<file path="src/rtl/mac_lane_pipe.sv">
// mac_lane_pipe: multi-lane pipelined signed multiply-accumulate.
// LANES independent MACs share one valid/first/last control stream. Stage 1
// registers the per-lane products and the frame bias; stage 2 accumulates
// and publishes the frame result on the last beat.
// Optional build macro: MAC_SAT_EN -- saturating stage-2 adds plus a per-lane
// sticky clamp flag reported on sat. Without it the adds wrap and sat is 0.
module mac_lane_pipe #(
    parameter int VAR_SIZE = 8,
    parameter int ACC_SIZE = 32,
    parameter int LANES    = 4
) (
    input  logic                      clk,
    input  logic                      rst_n,
    input  logic                      in_valid,
    input  logic                      in_first,
    input  logic                      in_last,
    input  logic [LANES*VAR_SIZE-1:0] a,
    input  logic [LANES*VAR_SIZE-1:0] b,
    input  logic [LANES*ACC_SIZE-1:0] bias,
    output logic                      out_valid,
    output logic [LANES*ACC_SIZE-1:0] acc_out,
    output logic [LANES-1:0]          sat
);

    logic r_s1_valid;
    logic r_s1_first;
    logic r_s1_last;
    logic r_out_valid;

    // Stage-1 control flags; first/last only count when the beat is valid.
    always_ff @(posedge clk or negedge rst_n) begin
        if (!rst_n) begin
            r_s1_valid <= 1'b0;
            r_s1_first <= 1'b0;
            r_s1_last  <= 1'b0;
        end else begin
            r_s1_valid <= in_valid;
            r_s1_first <= in_valid & in_first;
            r_s1_last  <= in_valid & in_last;
        end
    end

    // Result strobe: one cycle after the last beat leaves stage 1.
    always_ff @(posedge clk or negedge rst_n) begin
        if (!rst_n) begin
            r_out_valid <= 1'b0;
        end else begin
            r_out_valid <= r_s1_valid & r_s1_last;
        end
    end

    assign out_valid = r_out_valid;

    for (genvar gi = 0; gi < LANES; gi++) begin : g_lane
        logic signed [VAR_SIZE-1:0]   w_a;
        logic signed [VAR_SIZE-1:0]   w_b;
        logic signed [2*VAR_SIZE-1:0] w_prod;
        logic signed [ACC_SIZE-1:0]   w_base;
        logic signed [ACC_SIZE-1:0]   w_sum;
        logic signed [ACC_SIZE-1:0]   r_p;
        logic signed [ACC_SIZE-1:0]   r_bias;
        logic signed [ACC_SIZE-1:0]   r_acc;
        logic signed [ACC_SIZE-1:0]   r_acc_out;

        assign w_a    = a[gi*VAR_SIZE +: VAR_SIZE];
        assign w_b    = b[gi*VAR_SIZE +: VAR_SIZE];
        assign w_prod = (2*VAR_SIZE)'(w_a) * (2*VAR_SIZE)'(w_b);

        // A first beat restarts from the bias; otherwise continue the running sum.
        assign w_base = r_s1_first ? r_bias : r_acc;

        // Stage 1: full-precision product, sign-extended; bias latched on first beat.
        always_ff @(posedge clk or negedge rst_n) begin
            if (!rst_n) begin
                r_p    <= '0;
                r_bias <= '0;
            end else begin
                r_p <= ACC_SIZE'(w_prod);
                if (in_valid && in_first) begin
                    r_bias <= bias[gi*ACC_SIZE +: ACC_SIZE];
                end
            end
        end

`ifdef MAC_SAT_EN
        localparam logic signed [ACC_SIZE-1:0] ACC_MAX = {1'b0, {(ACC_SIZE-1){1'b1}}};
        localparam logic signed [ACC_SIZE-1:0] ACC_MIN = {1'b1, {(ACC_SIZE-1){1'b0}}};

        logic signed [ACC_SIZE:0] w_wide;
        logic                     w_ovf;
        logic                     w_sticky_nxt;
        logic                     r_sticky;
        logic                     r_sat;

        // One guard bit exposes overflow; its sign picks the clamp direction.
        assign w_wide       = (ACC_SIZE+1)'(w_base) + (ACC_SIZE+1)'(r_p);
        assign w_ovf        = w_wide[ACC_SIZE] ^ w_wide[ACC_SIZE-1];
        assign w_sum        = w_ovf ? (w_wide[ACC_SIZE] ? ACC_MIN : ACC_MAX)
                                    : w_wide[ACC_SIZE-1:0];
        assign w_sticky_nxt = (r_s1_first ? 1'b0 : r_sticky) | w_ovf;

        // Sticky clamp flag per frame, published alongside the result.
        always_ff @(posedge clk or negedge rst_n) begin
            if (!rst_n) begin
                r_sticky <= 1'b0;
                r_sat    <= 1'b0;
            end else if (r_s1_valid) begin
                r_sticky <= w_sticky_nxt;
                if (r_s1_last) begin
                    r_sat <= w_sticky_nxt;
                end
            end
        end

        assign sat[gi] = r_sat;
`else
        assign w_sum   = w_base + r_p;
        assign sat[gi] = 1'b0;
`endif

        // Stage 2: accumulate valid beats, hold across bubbles, publish on last.
        always_ff @(posedge clk or negedge rst_n) begin
            if (!rst_n) begin
                r_acc     <= '0;
                r_acc_out <= '0;
            end else if (r_s1_valid) begin
                r_acc <= w_sum;
                if (r_s1_last) begin
                    r_acc_out <= w_sum;
                end
            end
        end

        assign acc_out[gi*ACC_SIZE +: ACC_SIZE] = r_acc_out;
    end

endmodule

</file>
<file path="config.mk">
export PLATFORM = asap7
export DESIGN_NAME = mac_lane_pipe
export DESIGN_NICKNAME = d
export VERILOG_FILES = /design/src/rtl/mac_lane_pipe.sv
export SDC_FILE = /design/constraint.sdc
export NUM_CORES = 2
export LEC_CHECK = 0
export BUFFER_PORTS_ARGS = -buffer_cell BUFx2_ASAP7_75t_R
export CAP_MARGIN = 10
export CORE_ASPECT_RATIO = 1.25
export CORE_UTILIZATION = 25
export CORNER = TC
export CTS_CLUSTER_DIAMETER = 15
export CTS_CLUSTER_SIZE = 28
export DETAILED_ROUTE_END_ITERATION = 6
export GPL_TIMING_DRIVEN = 0
export PLACE_DENSITY = 0.49
export SKIP_LAST_GASP = 1
export SYNTH_ARGS = -nofsm -noshare
export SYNTH_HDL_FRONTEND = slang
export SYNTH_SLANG_ARGS = --single-unit
</file>
<file path="constraint.sdc">
# times in ps, capacitances in fF
create_clock -name clk -period 880 [get_ports clk]
set_clock_uncertainty 5 [all_clocks]
set_input_delay 132 -clock clk [delete_from_list [all_inputs] [get_ports clk]]
set_output_delay 132 -clock clk [all_outputs]
set_load 5 [all_outputs]
</file>
# Yosys cells after proc, flatten, opt, wreduce, memory -nomap -nowiden
# Index checks and enable logic that the tools add are counted.
totals:
  register_bits: 452
  input_bits: 197
  out_inout_bits: 133
op_classes:
  n_addsub: 4
  mul: 4
  n_mux: 4
  bitwise: 3
  n_reduce_logical: 2
ops:
  columns: ["operator", "n"]
  rows:
  - ["$add A32 B16 Y32", 4]
  - ["$mux W32", 4]
  - ["$mul A8 B8 Y16", 4]
  - ["$and A1 B1 Y1", 3]
  - ["$reduce_and A2 Y1", 1]
  - ["$logic_and A1 B1 Y1", 1]

# Depth between registers and ports, before layout
depth:
  ltp_word: 2
  depth_mapped: 23
  mapped_depth_nobuf: 19

# Least setup slack after synthesis
# OpenSTA, ideal clock, no wires.
synth_timing:
  kind: "input port to flip-flop"
  startpoint: "input port b[1]"
  endpoint: "register g_lane[0].r_p[14]"
  setup_ps: 18.8
  arrival_time_ps: 783.6
  setup_slack_ps: 72.6
  cell_stages: 20
  n_path_buf: 2
  cell_sequence: "BUFx2 > BUFx2 > NAND2x1 > XNOR2x2 > FAx1 > XOR2x2 > FAx1 > OR2x2 > OR3x1 > FAx1 > INVx1 > AO21x1 > MAJx2 > MAJx2 > MAJx2 > MAJx2 > MAJx2 > MAJx2 > MAJx2 > XNOR2x2"
synth_between:
  elab_chain_len: 1
synth_rtl:
  columns: ["element", "line_no", "text"]
  rows:
  - ["start: declaration", "18", "input logic [LANES*VAR_SIZE-1:0] b,"]
  - ["$mul A8 B8 Y16", "67", "assign w_prod = (2*VAR_SIZE)'(w_a) * (2*VAR_SIZE)'(w_b);"]
  - ["net g_lane[0].w_prod[14]", "57", "logic signed [2*VAR_SIZE-1:0] w_prod;"]
  - ["end signal: assignment", "78", "r_p <= ACC_SIZE'(w_prod);"]
  - ["end: declaration", "60", "logic signed [ACC_SIZE-1:0] r_p;"]
# The timed path passes the listed nets, and every way through them passes these cells.
# A chain may end at the register's enable or synchronous reset.

# Final worst setup path
layout_timing:
  startpoint: "register r_s1_first"
  endpoint: "register g_lane[1].r_acc[29]"
layout_between:
  elab_chain_len: 2
layout_rtl:
  columns: ["element", "line_no", "text"]
  rows:
  - ["start: declaration", "26", "logic r_s1_first;"]
  - ["start signal: assignment", "38", "r_s1_first <= in_valid & in_first;"]
  - ["$mux W32", "70", "assign w_base = r_s1_first ? r_bias : r_acc;"]
  - ["$add A32 B16 Y32", "117", "assign w_sum = w_base + r_p;"]
  - ["end signal: assignment", "127", "r_acc <= w_sum;"]
  - ["end: declaration", "62", "logic signed [ACC_SIZE-1:0] r_acc;"]
# No other way between the ends.

==> metrics <==
status=finished, final reports clean; startpoint types=flip-flop; crit path time final=874.7 ps; Warnings, synthesis=1; Mapped Area=539.7 um2; Comb pwr share=0.685; Layout area overhead=12.81%; vias per cell=7.269; initial DRC count=709; crit path max fanout=28; cts bufs inserted=22; total number of vias=38,450; Achievable Freq=1143 MHz; Final ANT Viol Nets=0; Hold Path Class=input port to asynchronous set/reset pin; final cell count without fillers=5,290; Critical Path Source=r_s1_first$_DFF_PN0_; first-pass GRT wire length=23.49 mm; Crit path max-delay family=buffers and inverters; Post-Syn Instances=4,026; critical path's slowest cell=BUFx2; Async S/R FF share, synth=1.000; Initial Utilization=0.2507; clock network fraction of total power=0.097; # port buffers=295; Nets=between 5,000 and 6,000; H-tree depth=1; fin util=0.2828; max-cap viol count=0; sequential share of power=0.217; worst path bufs/invs=7; gpl congestion=0.5773; power per cell area=8421 nW/um2; Worst R2R Start=r_s1_first$_DFF_PN0_; Synth top area share=0.3175; commonest non-fill, non-tap cell in the layout=INVx1; vias in the first global route=34,720; grt ovf=0; latest clock arrival within the worst-skew pair=about 89 ps; Final Max Tran Viols=0; FF+latch area=171.3 um2; #FFs+latches synth=between 400 and 500; Die H=53.95 um; CTS root buffer=BUFx16f; Die Area=2350 um2; Worst EP required=936 ps; Crit path largest cell delay=81 ps; pin slew with the least headroom to its limit=257.2 ps; Rel. slew slack=0.1962; placed cell count=5,262; top_reg_cell synth=DFFASRHQNx1; switching power=roughly 2.2 mW; largest area contributor in the netlist=DFFASRHQNx1; Total Routing Usage GR=0.08366; Fill cells=around 10,000; die width=43.56 um; Post-Route WL=~17 mm; Setup Buffers After CTS=1; sequential cell area fraction in the yosys report=0.3175; Synth cell types=52; Syn Area/Cell=roughly 0.13 um2; Internal=2.960 mW; worst-path cell chain=BUFx3, INVx3, BUFx2, BUFx3, BUFx2, BUFx2, AO21x1, OR2x2, FAx1, FAx1, MAJx2, OA21x2, OAI22x1, AO21x1, AO32x1, AO221x2, AO21x1, BUFx6f, OA211x2, AOI221x1; critical path type=flip-flop to flip-flop; leakage power=between 400 and 500 nW; clock transition at the registers of the reported paths=25 ps; first drt pass iteration count=4; Sw Ratio=0.4226; Antenna Cells=0; routed len/inst=3.188 um; share of cells above drive strength 1=0.3938; CTS resizes=0; Fin. Hold Viols=0; Multi-input gate area=329.4 um2; hpwl dp=between 10 and 15 mm; RSZ-0062 raised after global routing=false; CP endpoint kind=flip-flop; top post-synthesis cells by area=DFFASRHQNx1 32%, XNOR2x2 9.7%, AND2x2 7.3%, FAx1 6.7%, AO21x1 6.6%; Remaining DRCs=0; row cnt=192; commonest non-fill, non-tap cells in the layout=500 x INVx1, 489 x BUFx2, 453 x AND2x2, 452 x DFFASRHQNx1, 452 x TIEHIx1; Hold Buf Count CTS=0; Tcrit/Tclk final=0.9939; Bufs on Longest Clock Path=3; I/O pins=330; Num Clock Sinks=452; CP arrival=931 ps; largest net degree at the start of global routing=89; maximum vdd drop=2.479 mV; core area=2153 um2; final setup vio count=0; CTS tree=done
## stage by stage
stage | hold WS (ps) | worst slack, ps | power [mW] | TNS (ps) | area (um2)
finish | 33.78 | 5.334 | 5.127 | 0 | 608.9
global route | 29.74 | 1.367 | 5.318 | 0 | 608.9
CTS | 27.12 | 28.15 | 5.153 | 0 | 609.0
detailed placement | 50.86 | -94.56 | 4.654 | -1530 | 597.9
global placement | 50.52 | -229.9 | 4.648 | -70934 | 595.1
floorplan | 48.84 | 72.61 | 4.107 | 0 | 559.6
## flip-flops by register name, summed over array words and instances, names as in the netlist
register          count
g_lane.r_acc        128
g_lane.r_acc_out    128
g_lane.r_bias       128
g_lane.r_p           64
out_valid             1
r_s1_first            1
r_s1_last             1
r_s1_valid            1
## cell type report
type	count	share of cell area
buffer	212	0.02713
clock buffer	25	0.01657
clock inverter	8	0.002131
inverter	501	0.03604
multi-input combinational	2853	0.5410
sequential	452	0.2814
tap	481	0.02304
tie	456	0.03276
timing repair buffer	302	0.03994
## synth_stat cells, types with 28 or more instances
| master | count |
|---|---|
| INVx1 | 500 |
| AND2x2 | 453 |
| DFFASRHQNx1 | 452 |
| AO21x1 | 408 |
| XNOR2x2 | 325 |
| NAND2x1 | 239 |
| NOR2x1 | 214 |
| BUFx2 | 201 |
| FAx1 | 178 |
| MAJx2 | 135 |
| AND3x1 | 134 |
| OA21x2 | 133 |
| XOR2x2 | 117 |
| OAI21x1 | 96 |
| OR2x2 | 81 |
| AOI21x1 | 51 |
| OR3x1 | 48 |
| AND4x1 | 46 |
| OA211x2 | 30 |
| AO211x2 | 28 |
## power groups by stage
stage	sequential, mW	combinational, mW	clock, mW
floorplan	1.08	3.03	0
global placement	1.14	3.51	0
detailed placement	1.13	3.53	0
CTS	1.11	3.53	0.507
global route	1.13	3.67	0.523
finish	1.11	3.51	0.499
## routing by layer
layer  up-vias  global-route usage  wire (um)  part of all wire
M1       13590                   -          -                 -
M4         248             0.01963       1201             0.071
M3        1689              0.1817       8630              0.51
M6           0                   0          3           0.00018
M5           4             0.01232        383             0.023
M7           -                   0          0                 0
M2       22930              0.1907       6647              0.39
## cell families (layout without fill, tap and decap cells)
logic type	after synthesis	after routing	share of synthesized area
DFF	452	452	0.3175
other	2	456	0.0001621
adders and majority gates	313	313	0.1001
and+or+nand+nor	1262	1262	0.2102
AOI/OAI and AO/OA	833	833	0.1677
xor gates and xnor gates	445	445	0.1323
buffers and inverters	719	1048	0.07207
## worst paths after layout
check / to / slack [ps] / cells after the start
setup / recovery: g_lane[1].r_acc[29]$_DFFE_PN0P_ / 5 / 20
hold / removal: g_lane[3].r_acc_out[14]$_DFFE_PN0P_ / 34 / 1
setup reg to reg: g_lane[1].r_acc[29]$_DFFE_PN0P_ / 5 / 20
hold reg to reg: g_lane[2].r_acc[16]$_DFFE_PN0P_ / 50 / 1
max in group asynchronous: g_lane[0].r_bias[12]$_DFFE_PN0P_ / 568 / 4
min in group clk: r_s1_valid$_DFF_PN0_ / 46 / 1
Power figures use the tool's default switching activity.
